<file path="src/rtl/instr_fetch.sv">
// instr_fetch: owns the PC, fetches from instruction memory, resolves B/BR locally
// and hands every other instruction to the decoder over valid/ready.
module instr_fetch #(
  parameter int unsigned RESET_PC = 0,
  parameter int PC_W = 32
) (
  input  logic            clk,
  input  logic            rst,
  output logic            imem_req,
  output logic [PC_W-1:0] imem_addr,
  input  logic            imem_valid,
  input  logic [31:0]     imem_data,
  output logic [2:0]      br_addr,
  input  logic [31:0]     br_data,
  output logic [31:0]     instr_out,
  output logic [PC_W-1:0] instr_pc,
  output logic            instr_valid,
  input  logic            instr_ready,
  input  logic            redirect_en,
  input  logic [PC_W-1:0] redirect_pc,
  output logic            halted
);
  typedef enum logic [1:0] {FETCH, WAIT, ISSUE, HALTED} state_t;
  localparam logic [6:0] OP_B = 7'b1100000;
  localparam logic [6:0] OP_BR = 7'b1100010;
  localparam logic [6:0] OP_HALT = 7'b1101000;
  state_t state;
  logic [PC_W-1:0] pc;
  logic kill;
  logic [6:0] op;
  logic [PC_W-1:0] b_target;
  logic in_flight;
  assign op = imem_data[31:25];
  assign b_target = pc + {{(PC_W-16){imem_data[15]}}, imem_data[15:0]};
  // a redirect while a request is outstanding must swallow that response
  assign in_flight = (state == FETCH) || (state == WAIT && !imem_valid);
  assign imem_req = (state == FETCH) && !rst;
  assign imem_addr = pc;
  assign br_addr = imem_data[24:22];
  assign instr_valid = (state == ISSUE) && !redirect_en;
  assign halted = (state == HALTED);
  always_ff @(posedge clk or posedge rst)
    if (rst) begin
      state <= FETCH;
      pc <= PC_W'(RESET_PC);
      kill <= 1'b0;
      instr_out <= '0;
      instr_pc <= '0;
    end else if (redirect_en) begin
      pc <= redirect_pc;
      kill <= in_flight;
      state <= in_flight ? WAIT : FETCH;
    end else begin
      case (state)
        FETCH: state <= WAIT;
        WAIT:
          if (imem_valid) begin
            kill <= 1'b0;
            if (kill) state <= FETCH;
            else if (op == OP_B) begin
              pc <= b_target;
              state <= FETCH;
            end else if (op == OP_BR) begin
              pc <= br_data[PC_W-1:0];
              state <= FETCH;
            end else if (op == OP_HALT) state <= HALTED;
            else begin
              instr_out <= imem_data;
              instr_pc <= pc;
              pc <= pc + PC_W'(1);
              state <= ISSUE;
            end
          end
        ISSUE: if (instr_ready) state <= FETCH;
        default: ;
      endcase
    end
endmodule

</file>
<file path="config.mk">
export PLATFORM = ihp-sg13g2
export DESIGN_NAME = instr_fetch
export DESIGN_NICKNAME = d
export VERILOG_FILES = /design/src/rtl/instr_fetch.sv
export SDC_FILE = /design/constraint.sdc
export NUM_CORES = 1
export LEC_CHECK = 0
export ABC_CLOCK_PERIOD_IN_PS = 2150
export CAP_MARGIN = 40
export CELL_PAD_IN_SITES_DETAIL_PLACEMENT = 1
export CELL_PAD_IN_SITES_GLOBAL_PLACEMENT = 1
export CORE_AREA = 18 18 179 182
export CTS_BUF_LIST = sg13g2_buf_8
export CTS_CLUSTER_SIZE = 8
export DETAILED_ROUTE_END_ITERATION = 8
export DIE_AREA = 0 0 197 200
export DONT_BUFFER_PORTS = 1
export PLACE_DENSITY_LB_ADDON = 0.12
export SLEW_MARGIN = 5
export SYNTH_ARGS = -nofsm -noshare
export SYNTH_HDL_FRONTEND = slang
export SYNTH_SLANG_ARGS = --single-unit
</file>
<file path="constraint.sdc">
create_clock -name clk -period 2.15 [get_ports clk]
set_input_delay 0 -clock clk [delete_from_list [all_inputs] [get_ports clk]]
set_output_delay 0 -clock clk [all_outputs]
set_load 0.005 [all_outputs]
</file>
==> flow_summary_export.csv, run 1 <==
group,metric,value,unit
timing,skew,5.64,ps
worst_setup_path,worstPathRequired,2270,ps
grt,grt_pass1_wl,56.2,mm
grt,antenna_violations_before_repair,0,
placed_design,place.gp.congestion,0.553,
die,io_pins,203,
finish,num_antenna_cells,0,
timing,finalMaxSlewViolations,0,
grt,first_global_vias,7160,
die,die_area,39400,um2
routing,wirelength_metal2,20.2,mm
routing,drt-pass1-iter-count,4,
die,number_of_placement_rows,43,
worst_setup_path,worst_r2r_startpoint,"imem_addr[1]",
worst_setup_path,critPathArrivalTime,2140,ps
cts,worst_skew_pair.late_latency,240,ps
placed_design,buffer_ports.inserted,0,
routing,routed-wl-metal4,1.42,mm
routing,routed_wl,38.5,mm
worst_setup_path,path_buf_inv,3,
routing,metal3WireLength,16.8,mm
synth,mappedNetlistNets,956,
worst_setup_path,start_kind,"register",
power,vdd_drop_max,3400,uV
finish,design.final.nets,1076,
cts,numClockSinks,99,
worst_setup_path,worst_setup_path_end_kind,"register",
timing,fin_crit,2020,ps
worst_setup_path,reg2reg_slack,130,ps
power,total_power,0.00641,W
synth,synth_flop_cell,"sg13g2_dfrbpq_1",
routing,drtIter0Drc,482,
worst_setup_path,timing.critical_path.slowest_stage_cell,"sg13g2_dlygate4sd3_1",
outcome,failing_checks,"max-fanout violations",
routing,via_density_per_instance,7.07,
timing,drv_fanout,1,
cts,ctsLongestPathBuffers,2,
synth,synthesis.area,12700,um2
worst_hold_path,hp-start,"imem_data[22]",
routing,antenna_left,0,
timing,headroom_to_the_max_slew_limit,84.8,%
die,tapCellCount,0,
synth,yosysSeqAreaShare,38.1,%
cts,cts_buffers,17,
timing,rsz_0062_raised_after_global_routing,"no",
routing,wl_per_cell,39.1,um
timing,post_route_setup_tns,0,ps
die,die-height,200,um
grt,grt_util_all_layers,12.8,%
grt,grt_start_max_net_pins,35,
synth,syn-mean-instance-area,14.9,um2
cts,cts.clk_slew.worst_paths,40,ps
finish,fillerInstances,1752,
finish,layout-area-overhead-vs-synth,15.7,%
worst_setup_path,critical_path.cell_chain,"a22oi_1, o21ai_1, buf_2, buf_1, a21o_1, a21oi_1, o21ai_1, xnor2_1, o21ai_1, a21oi_1, o21ai_1, dlygate4sd3_1",
worst_setup_path,reg2reg_to,"imem_addr[10]",
die,width_of_the_die,197,um
power,p_leak,702,nW
synth,synth-seq-cells,99,
finish,final_cell_area,14700,um2
cts,cts_tree,"built",
worst_setup_path,critical_path.max_stage_delay,410,ps
timing,max_freq,495,MHz
synth,synthCells,855,
worst_setup_path,r2r.worst_path.cells,12,
worst_hold_path,min_delay_worst_endpoint,"br_addr[0]",
cts,cts_root_buf,"sg13g2_buf_8",
finish,drive_above_1_share,4.87,%
cts,h-tree-depth,4,
worst_hold_path,holdCritPathClass,"in -> out",
job,cap_viol_max_count,0,
worst_setup_path,timing.critical_path.fanout_max,5,
worst_setup_path,critical_path.most_common_cell,"sg13g2_o21ai_1",
worst_setup_path,cp-startpoint,"imem_addr[1]",
outcome,outcome,"finished with violations",
power,power-per-cell-area,435,nW/um2
placed_design,placedInstanceArea,12600,um2
die,floorplan.initialDensity,48.8,%
timing,period_share,94.0,%
placed_design,hpwlAfterDp,27.5,mm
worst_setup_path,cp_top_family,"compound AO/OA/AOI/OAI gates",
synth,ys_warn_count,1,
timing,worst-slew-pin-transition,381,ps
timing,finalSetupViolCount,0,
routing,drc_errors,0,
die,core_area,26100,um2
timing,hold_viol_final,0,
synth,synth_cell_type_count,34,
grt,globalRouteOverflowTotal,0,
worst_setup_path,worstSetupPathType,"reg -> reg",
finish,final_cells,986,
worst_hold_path,hold-path-cell-count,0,
placed_design,place_inst,855,
routing,via_count,6975,
## metrics by stage
stage	utilization (%)	hold WS, ps	worst slack (ps)
floorplan	-	26.1	237
global placement	48.5	0.0467	176
detailed placement	48.5	0.0449	98.7
CTS	55.8	0.0426	36.8
global route	56.5	0.147	3.16
finish	56.5	0.0244	129
## final cells by class
| class | instances | area, um2 | area share (%) |
|---|---|---|---|
| clock inverter | 13 | 70.8 | 0.481 |
| clock buffer | 17 | 401 | 2.72 |
| timing repair buffer | 194 | 2290 | 15.5 |
| inverter | 35 | 192 | 1.31 |
| sequential | 99 | 4850 | 33.0 |
| multi-input combinational | 628 | 6920 | 47.0 |
## logic make-up after synthesis
| family | after synthesis | share of synthesized area [%] |
|---|---|---|
| simple gates | 287 | 20.1 |
| compound gates | 209 | 16.6 |
| buf+inv | 128 | 7.70 |
| flops | 99 | 38.1 |
| mux | 82 | 11.7 |
| xor+xnor | 50 | 5.71 |
## synthesized netlist by cell type, types with 8 or more instances
master / number / area [um2]
sg13g2_dfrbpq_1: 99 / 4850
sg13g2_o21ai_1: 89 / 807
sg13g2_mux2_1: 82 / 1490
sg13g2_nand2_1: 71 / 515
sg13g2_buf_1: 67 / 486
sg13g2_a21oi_1: 54 / 490
sg13g2_nor2_1: 53 / 385
sg13g2_inv_1: 35 / 191
sg13g2_xnor2_1: 31 / 450
sg13g2_nand3_1: 30 / 272
sg13g2_a22oi_1: 27 / 293
sg13g2_a21o_1: 23 / 292
sg13g2_nand2b_1: 22 / 200
sg13g2_buf_2: 21 / 191
sg13g2_nor3_1: 21 / 191
sg13g2_xor2_1: 19 / 276
sg13g2_and2_1: 16 / 145
sg13g2_a221oi_1: 13 / 189
sg13g2_and3_1: 12 / 152
sg13g2_nand4_1: 11 / 120
sg13g2_or2_1: 11 / 99.8
sg13g2_nand3b_1: 10 / 127
sg13g2_nor2b_1: 8 / 72.6
sg13g2_nor4_1: 8 / 87.1
## power breakdown
group | internal, W | switching, W | total [W]
clock | 0.000596 | 0.000529 | 0.00113
sequential | 0.00340 | 0.000425 | 0.00383
combinational | 0.000760 | 0.000697 | 0.00146
total | 0.00476 | 0.00165 | 0.00641
## cells in the final DEF, fill, tap and decap left out, types with 16 or more instances in the layout
master                count
sg13g2_and2_1            16
sg13g2_a22oi_1           27
sg13g2_o21ai_1           89
sg13g2_nor3_1            20
sg13g2_dfrbpq_1          98
sg13g2_nand2b_1          21
sg13g2_nor2_1            50
sg13g2_dlygate4sd3_1     89
sg13g2_buf_8             19
sg13g2_buf_1             90
sg13g2_xor2_1            19
sg13g2_a21oi_1           54
sg13g2_xnor2_1           31
sg13g2_a21o_1            22
sg13g2_nand2_1           70
sg13g2_mux2_1            82
sg13g2_inv_1             47
sg13g2_nand3_1           30
## what timing repair did
item,in CTS,in global routing
hold buffers,88,1
setup endpoints to repair,0,34
resized for setup,0,13
setup buffers,0,7
endpoints found under the hold margin,66,1
## sequential cells by signal, indices dropped and copies added, names as in the netlist
name	cells
kill	1
instr_out	32
imem_addr	32
instr_pc	32
state	2
## worst max-delay path by stage
stage / cells past startpoint / to / slack, ps
global placement: 9 / instr_pc[18] / 180
detailed placement: 9 / instr_pc[23] / 100
global route: 8 / imem_addr[26] / 3
floorplan: 1 / imem_addr[0] / 240
CTS: 11 / imem_addr[21] / 40
finish: 12 / imem_addr[10] / 130
## routing by layer
layer | vias to the layer above | global-route usage (%) | part of all wire [%]
Metal5 | - | 0 | 0.16
Metal4 | 4 | 0.253 | 3.7
Metal3 | 208 | 19.7 | 44
Metal2 | 3473 | 32.9 | 53
Metal1 | 3290 | - | -
No activity file was read; power rests on OpenSTA's default activity.
==> run 2: changes to the inputs <==
Settings changed: ABC_AREA from default to 1, CELL_PAD_IN_SITES_GLOBAL_PLACEMENT 1 to 2, CORE_AREA 18 18 179 182 to 18 18 194 197, DIE_AREA 0 0 197 200 to 0 0 212 215.
==> run 2 against run 1 <==
The run ends with negative hold slack, max-fanout violations, negative setup slack unresolved. Critical endpoint is now imem_addr[31]. Worst setup slack lost 860 ps. Clock-buffer cell count is the same. Sequential cell count is the same. Highest routed layer is now Metal4. Clock power is essentially flat. Worst hold slack lost 63 ps.
==> flow_summary_export.csv, run 2 <==
group,metric,value,unit
outcome,outcome,"finished with violations",
outcome,failing_checks,"negative hold slack, max-fanout violations, negative setup slack",
worst_setup_path,timing.critical_path.slowest_stage_cell,"sg13g2_dfrbpq_2",
synth,synth_cell_type_count,29,
worst_setup_path,worst_r2r_startpoint,"imem_addr[1]",
timing,drv_fanout,1,
cts,h-tree-depth,4,
finish,most-common-layout-cells,"196 x sg13g2_buf_1, 164 x sg13g2_nand2_1, 129 x sg13g2_inv_1, 127 x sg13g2_o21ai_1, 97 x sg13g2_dfrbpq_1",
timing,fin_crit,2890,ps
timing,rsz_0062_raised_after_global_routing,"yes",
worst_setup_path,critical_path.most_common_cell,"sg13g2_nand2_2",
worst_hold_path,hold-path-cell-count,3,
worst_hold_path,holdCritPathClass,"in -> reg",
routing,drc_errors,0,
placed_design,place.gp.congestion,0.526,
timing,worst_hold_slack,-62.6,ps
finish,fillerInstances,2273,
die,tapCellCount,0,
routing,via_density_per_instance,6.04,
synth,synth_simple_gate_area_share,25.2,%
grt,grt_pass1_wl,57.7,mm
grt,globalRouteOverflowTotal,0,
timing,max_freq,347,MHz
synth,synthesis.area,11800,um2
timing,finalMaxSlewViolations,0,
die,die-height,215,um
timing,hold_viol_final,10,
job,cap_viol_max_count,0,
routing,wl_per_cell,31.9,um
cts,cts_buffers,17,
routing,drtIter0Drc,326,
synth,mappedNetlistNets,993,
timing,worst-slew-pin-transition,402,ps
synth,netlist.top_cell.by_area,"sg13g2_dfrbpq_1",
synth,synthCells,892,
synth,synth.top_cells.by_count,"180 x sg13g2_nand2_1, 127 x sg13g2_o21ai_1, 117 x sg13g2_inv_1",
worst_setup_path,critPathArrivalTime,3010,ps
finish,drive_above_1_share,9.89,%
synth,yosys-top-cells-area,"sg13g2_dfrbpq_1 41%, sg13g2_nand2_1 11%, sg13g2_o21ai_1 9.7%, sg13g2_inv_1 5.4%, sg13g2_a21oi_1 5.4%",
worst_setup_path,r2r.worst_path.cells,36,
placed_design,buffer_ports.inserted,0,
routing,metal3WireLength,16.4,mm
finish,final_cells,1193,
synth,proportion_of_synthesized_area_in_mux_cells,2.92,%
finish,layout-area-overhead-vs-synth,28.4,%
worst_setup_path,reg2reg_slack,-740,ps
power,power-per-cell-area,470,nW/um2
worst_setup_path,timing.critical_path.fanout_max,3,
finish,design.final.nets,1283,
synth,yosysSeqAreaShare,41.0,%
timing,period_share,134,%
cts,cts_tree,"built",
synth,syn-mean-instance-area,13.3,um2
routing,drt-pass1-iter-count,4,
timing,headroom_to_the_max_slew_limit,84.0,%
finish,final-seq-area,4850,um2
routing,routed_wl,38.0,mm
worst_setup_path,reg2reg_to,"imem_addr[31]",
cts,cts_root_buf,"sg13g2_buf_8",
worst_setup_path,critical_path.max_stage_delay,190,ps
die,floorplan.initialDensity,37.9,%
die,die_area,45600,um2
timing,post_route_setup_tns,-7880,ps
worst_setup_path,worst_setup_path_end_kind,"register",
die,number_of_placement_rows,47,
synth,most_numerous_cell_in_the_yosys_netlist,"sg13g2_nand2_1",
synth,synth-seq-cells,99,
finish,final_common_cell,"sg13g2_buf_1",
timing,layout_setup_ws,-736,ps
die,io_pins,203,
worst_setup_path,worstPathRequired,2280,ps
cts,ctsLongestPathBuffers,2,
synth,synth_compound_area_share,17.9,%
cts,cts.clk_slew.worst_paths,40,ps
finish,multi_input_area,5920,um2
worst_hold_path,min_delay_worst_endpoint,"imem_addr[31]",
grt,antenna_violations_before_repair,0,
worst_setup_path,worstSetupPathType,"reg -> reg",
routing,routed-wl-metal4,1.18,mm
synth,synth_comb_area_leader,"simple AND/OR/NAND/NOR gates",
grt,grt_util_all_layers,11.3,%
finish,num_antenna_cells,0,
power,p_leak,970,nW
timing,finalSetupViolCount,19,
grt,grt_start_max_net_pins,45,
synth,yosys.area.top_type_share,41.0,%
cts,numClockSinks,99,
routing,antenna_left,0,
routing,via_count,7209,
placed_design,dpl_worst_slack,-600,ps
placed_design,hpwlAfterDp,28.0,mm
synth,synth_flop_cell,"sg13g2_dfrbpq_1",
timing,skew,7.17,ps
power,vdd_drop_max,7600,uV
synth,xor_xnor_share_of_the_synthesized_area,2.95,%
worst_hold_path,hp-start,"redirect_en",
placed_design,place_inst,1010,
routing,wirelength_metal2,20.5,mm
die,width_of_the_die,212,um
synth,ys_warn_count,1,
worst_setup_path,start_kind,"register",
die,core_area,31200,um2
grt,first_global_vias,7671,
cts,worst_skew_pair.late_latency,240,ps
[run 2: worst max-delay path by stage]
stage | start | endpoint | slack, ps | cells past startpoint
after detailed placement | imem_addr[0] | imem_addr[24] | -600 | 27
after global placement | imem_addr[0] | imem_addr[24] | -500 | 27
final | imem_addr[1] | imem_addr[31] | -740 | 36
after global routing | imem_addr[0] | imem_addr[31] | -1020 | 36
after floorplan | imem_addr[0] | imem_addr[31] | -540 | 36
after CTS | imem_addr[0] | imem_addr[31] | -540 | 35
[run 2: worst max-delay path, delay by kind of cell, from the launching register on]
family | cells | cell delay [ps]
buf+inv | 1 | 90
flops | 1 | 190
compound gates | 1 | 80
simple gates | 34 | 2390
[run 2: repair_timing]
item,4_1_cts,5_1_grt
endpoints found under the hold margin,64,6
hold buffers,85,4
pin swaps,8,28
gates resized for setup,11,49
gates cloned,0,0
setup endpoints to repair,18,26
setup buffers,105,20
[run 2: routing by layer]
layer,part of all wire [%],GRT usage (%),up-vias
Metal5,0,0,-
Metal1,-,-,3589
Metal2,54,29.0,3481
Metal4,3.1,0.919,0
Metal3,43,16.9,139
[run 2: cell families (layout without fill, tap and decap cells)]
family,count (synthesis),in the layout
buffers and inverters,168,469
AOI/OAI and AO/OA,223,223
xor gates and xnor gates,24,24
and+or+nand+nor,359,359
muxes,19,19
DFF,99,99
[run 2: cell type report]
class	count	area share [%]
inverters	123	4.54
clock inverters	13	0.466
clock buffers	17	2.64
repair buffers	316	21.4
multi-input cells	625	39.0
flip-flops and latches	99	32.0
[run 2: report_power, final]
part / switching [W] / total (W) / internal [W]
logic: 0.00113 / 0.00203 / 0.000902
registers: 0.000462 / 0.00396 / 0.00350
clock network: 0.000540 / 0.00114 / 0.000597
[run 2: through the flow]
step	area, um2	power, W	util (%)
2_1_floorplan	11800	0.00509	-
3_3_place_gp	12600	0.00566	40.2
3_5_place_dp	12600	0.00575	40.2
4_1_cts	15200	0.00706	48.7
5_1_grt	15200	0.00753	48.6
6_report	15200	0.00713	48.6
==> run 3: changes to the inputs <==
Settings changed: CORE_AREA 18 18 194 197 to 18 18 203 206, DIE_AREA 0 0 212 215 to 0 0 221 224.
==> run 3 against run 2 <==
The run still ends with negative hold slack, max-fanout violations, negative setup slack unresolved. Worst setup slack lost 160 ps. Maximum frequency shrank 5.2%. Sequential power is essentially flat. Routed wire length grew 5.7%. Cell area grew 4.7%. Cell count grew 6.5%. First-iteration DRC count grew 13%. Die area grew 8.6%. Core utilization shrank 2.1 points. Global-route usage shrank 0.52 points. Sequential share of layout area shrank 1.4 points. Clock skew shrank 1.2 ps. Highest routed layer unchanged.
==> flow_summary_export.csv, run 3 (same netlist as run 2, synthesis figures left out) <==
group,metric,value,unit
outcome,outcome,"finished with violations",
outcome,failing_checks,"negative hold slack, max-fanout violations, negative setup slack",
routing,via_count,7441,
cts,cts_buffers,17,
timing,drv_fanout,1,
die,tapCellCount,0,
finish,layout-area-overhead-vs-synth,34.4,%
routing,drtIter0Drc,368,
timing,post_route_setup_tns,-11550,ps
timing,worst_hold_slack,-68.9,ps
finish,fillerInstances,2558,
timing,skew,6.01,ps
finish,num_antenna_cells,0,
timing,max_freq,329,MHz
power,power_frac_seq,53.5,%
grt,globalRouteOverflowTotal,0,
cts,h-tree-depth,4,
cts,numClockSinks,99,
die,floorplan.initialDensity,34.6,%
cts,cts.clk_slew.worst_paths,40,ps
power,power-per-cell-area,466,nW/um2
worst_setup_path,critical_path.most_common_cell,"sg13g2_buf_1",
timing,hold_viol_final,12,
worst_hold_path,hold-path-cell-count,2,
power,swShare,30.2,%
power,p_leak,1100,nW
worst_hold_path,hp-start,"redirect_en",
timing,finalSetupViolCount,24,
die,core_area,34100,um2
worst_setup_path,worst_setup_path_end_kind,"register",
routing,routed_wl,40.2,mm
cts,worst_skew_pair.late_latency,240,ps
worst_setup_path,critPathArrivalTime,3170,ps
routing,via_density_per_instance,5.85,
power,internal-power,0.00517,W
timing,period_share,142,%
power,total_power,0.00741,W
die,width_of_the_die,221,um
worst_setup_path,start_kind,"register",
routing,wl_per_cell,31.6,um
worst_setup_path,cp-startpoint,"imem_addr[0]",
placed_design,buffer_ports.inserted,0,
power,p_clk_share,15.3,%
timing,fin_crit,3040,ps
finish,drive_above_1_share,12.2,%
worst_setup_path,reg2reg_slack,-890,ps
job,cap_viol_max_count,0,
grt,grt_start_max_net_pins,45,
cts,ctsLongestPathBuffers,2,
worst_setup_path,critical_path.max_stage_delay,200,ps
grt,grt_pass1_wl,60.6,mm
timing,finalMaxSlewViolations,0,
cts,cts_tree,"built",
cts,cts_hold_buf,88,
timing,worst-slew-pin-transition,377,ps
timing,layout_setup_ws,-894,ps
worst_setup_path,worstPathRequired,2270,ps
power,power.switching,0.00224,W
worst_setup_path,timing.critical_path.fanout_max,6,
routing,antenna_left,0,
die,die-height,224,um
finish,final_core_util,46.6,%
worst_setup_path,worstSetupPathType,"reg -> reg",
worst_setup_path,worst_r2r_startpoint,"imem_addr[0]",
power,power.combinational.fraction,31.2,%
worst_setup_path,timing.critical_path.slowest_stage_cell,"sg13g2_dfrbpq_2",
die,number_of_placement_rows,49,
grt,antenna_violations_before_repair,0,
routing,drt-pass1-iter-count,4,
finish,final_common_cell,"sg13g2_buf_1",
power,vdd_drop_max,15000,uV
timing,headroom_to_the_max_slew_limit,85.0,%
timing,rsz_0062_raised_after_global_routing,"yes",
worst_setup_path,r2r.worst_path.cells,40,
die,die_area,49500,um2
placed_design,hpwlAfterDp,28.3,mm
worst_hold_path,holdCritPathClass,"in -> reg",
grt,first_global_vias,7979,
placed_design,place.gp.congestion,0.517,
finish,design.final.nets,1361,
routing,drc_errors,0,
die,io_pins,203,
finish,most-common-layout-cells,"268 x sg13g2_buf_1, 147 x sg13g2_nand2_1, 127 x sg13g2_o21ai_1, 123 x sg13g2_inv_1, 96 x sg13g2_dfrbpq_1",
cts,cts_root_buf,"sg13g2_buf_8",
grt,grt_util_all_layers,10.8,%
[run 3: final cells by class]
class                   count  area, um2  share of cell area (%)
multi-input cells         625       6010                    37.8
flip-flops and latches     99       4860                    30.6
repair buffers            394       3860                    24.3
inverters                 123        700                    4.41
clock buffers              17        401                    2.52
clock inverters            13       70.8                   0.445
[run 3: metrics by stage]
step           cells  setup WS, ps  instance area [um2]  hold slack (ps)
2_1_floorplan    892          -536                11800             26.1
3_3_place_gp    1009          -701                12600           0.0307
3_5_place_dp    1009          -792                12600           0.0311
4_1_cts         1305          -570                15900            -50.1
5_1_grt         1271         -1100                15900            -30.4
6_report        1271          -894                15900            -68.9
[run 3: timing repair]
item	4_1_cts	5_1_grt
endpoints found under the hold margin	65	9
setup buffers	178	54
setup endpoints to repair	19	28
pin swaps	20	36
resized for setup	28	66
[run 3: metal layers]
metal	up-vias	GRT usage [%]	routed length [um]
Metal1	3764	-	-
Metal4	0	0.739	1510
Metal5	-	0	0
Metal3	191	16.6	17400
Metal2	3486	26.8	21200
[run 3: path summary, 6_finish.rpt]
kind / end
worst max-delay path: imem_addr[7]
worst min-delay path: imem_addr[7]
worst max register to register: imem_addr[7]
worst min register to register: instr_pc[26]
max in group asynchronous: imem_addr[26]
min in group asynchronous: instr_out[10]
[run 3: worst max-delay path: cells and delay by family (launching register included)]
kind                   cells  cell delay, ps
AO/OA/AOI/OAI              1              70
buffers and inverters     28            1940
flip-flops                 1             200
AND/OR/NAND/NOR           11             740
[run 3: power by group through the flow]
stage | clock, W | sequential (W) | combinational, W
after floorplan | 0 | 0.00381 | 0.00128
after global placement | 0 | 0.00399 | 0.00168
after detailed placement | 0 | 0.00400 | 0.00175
after CTS | 0.00117 | 0.00399 | 0.00217
after global routing | 0.00124 | 0.00405 | 0.00259
final | 0.00114 | 0.00396 | 0.00231
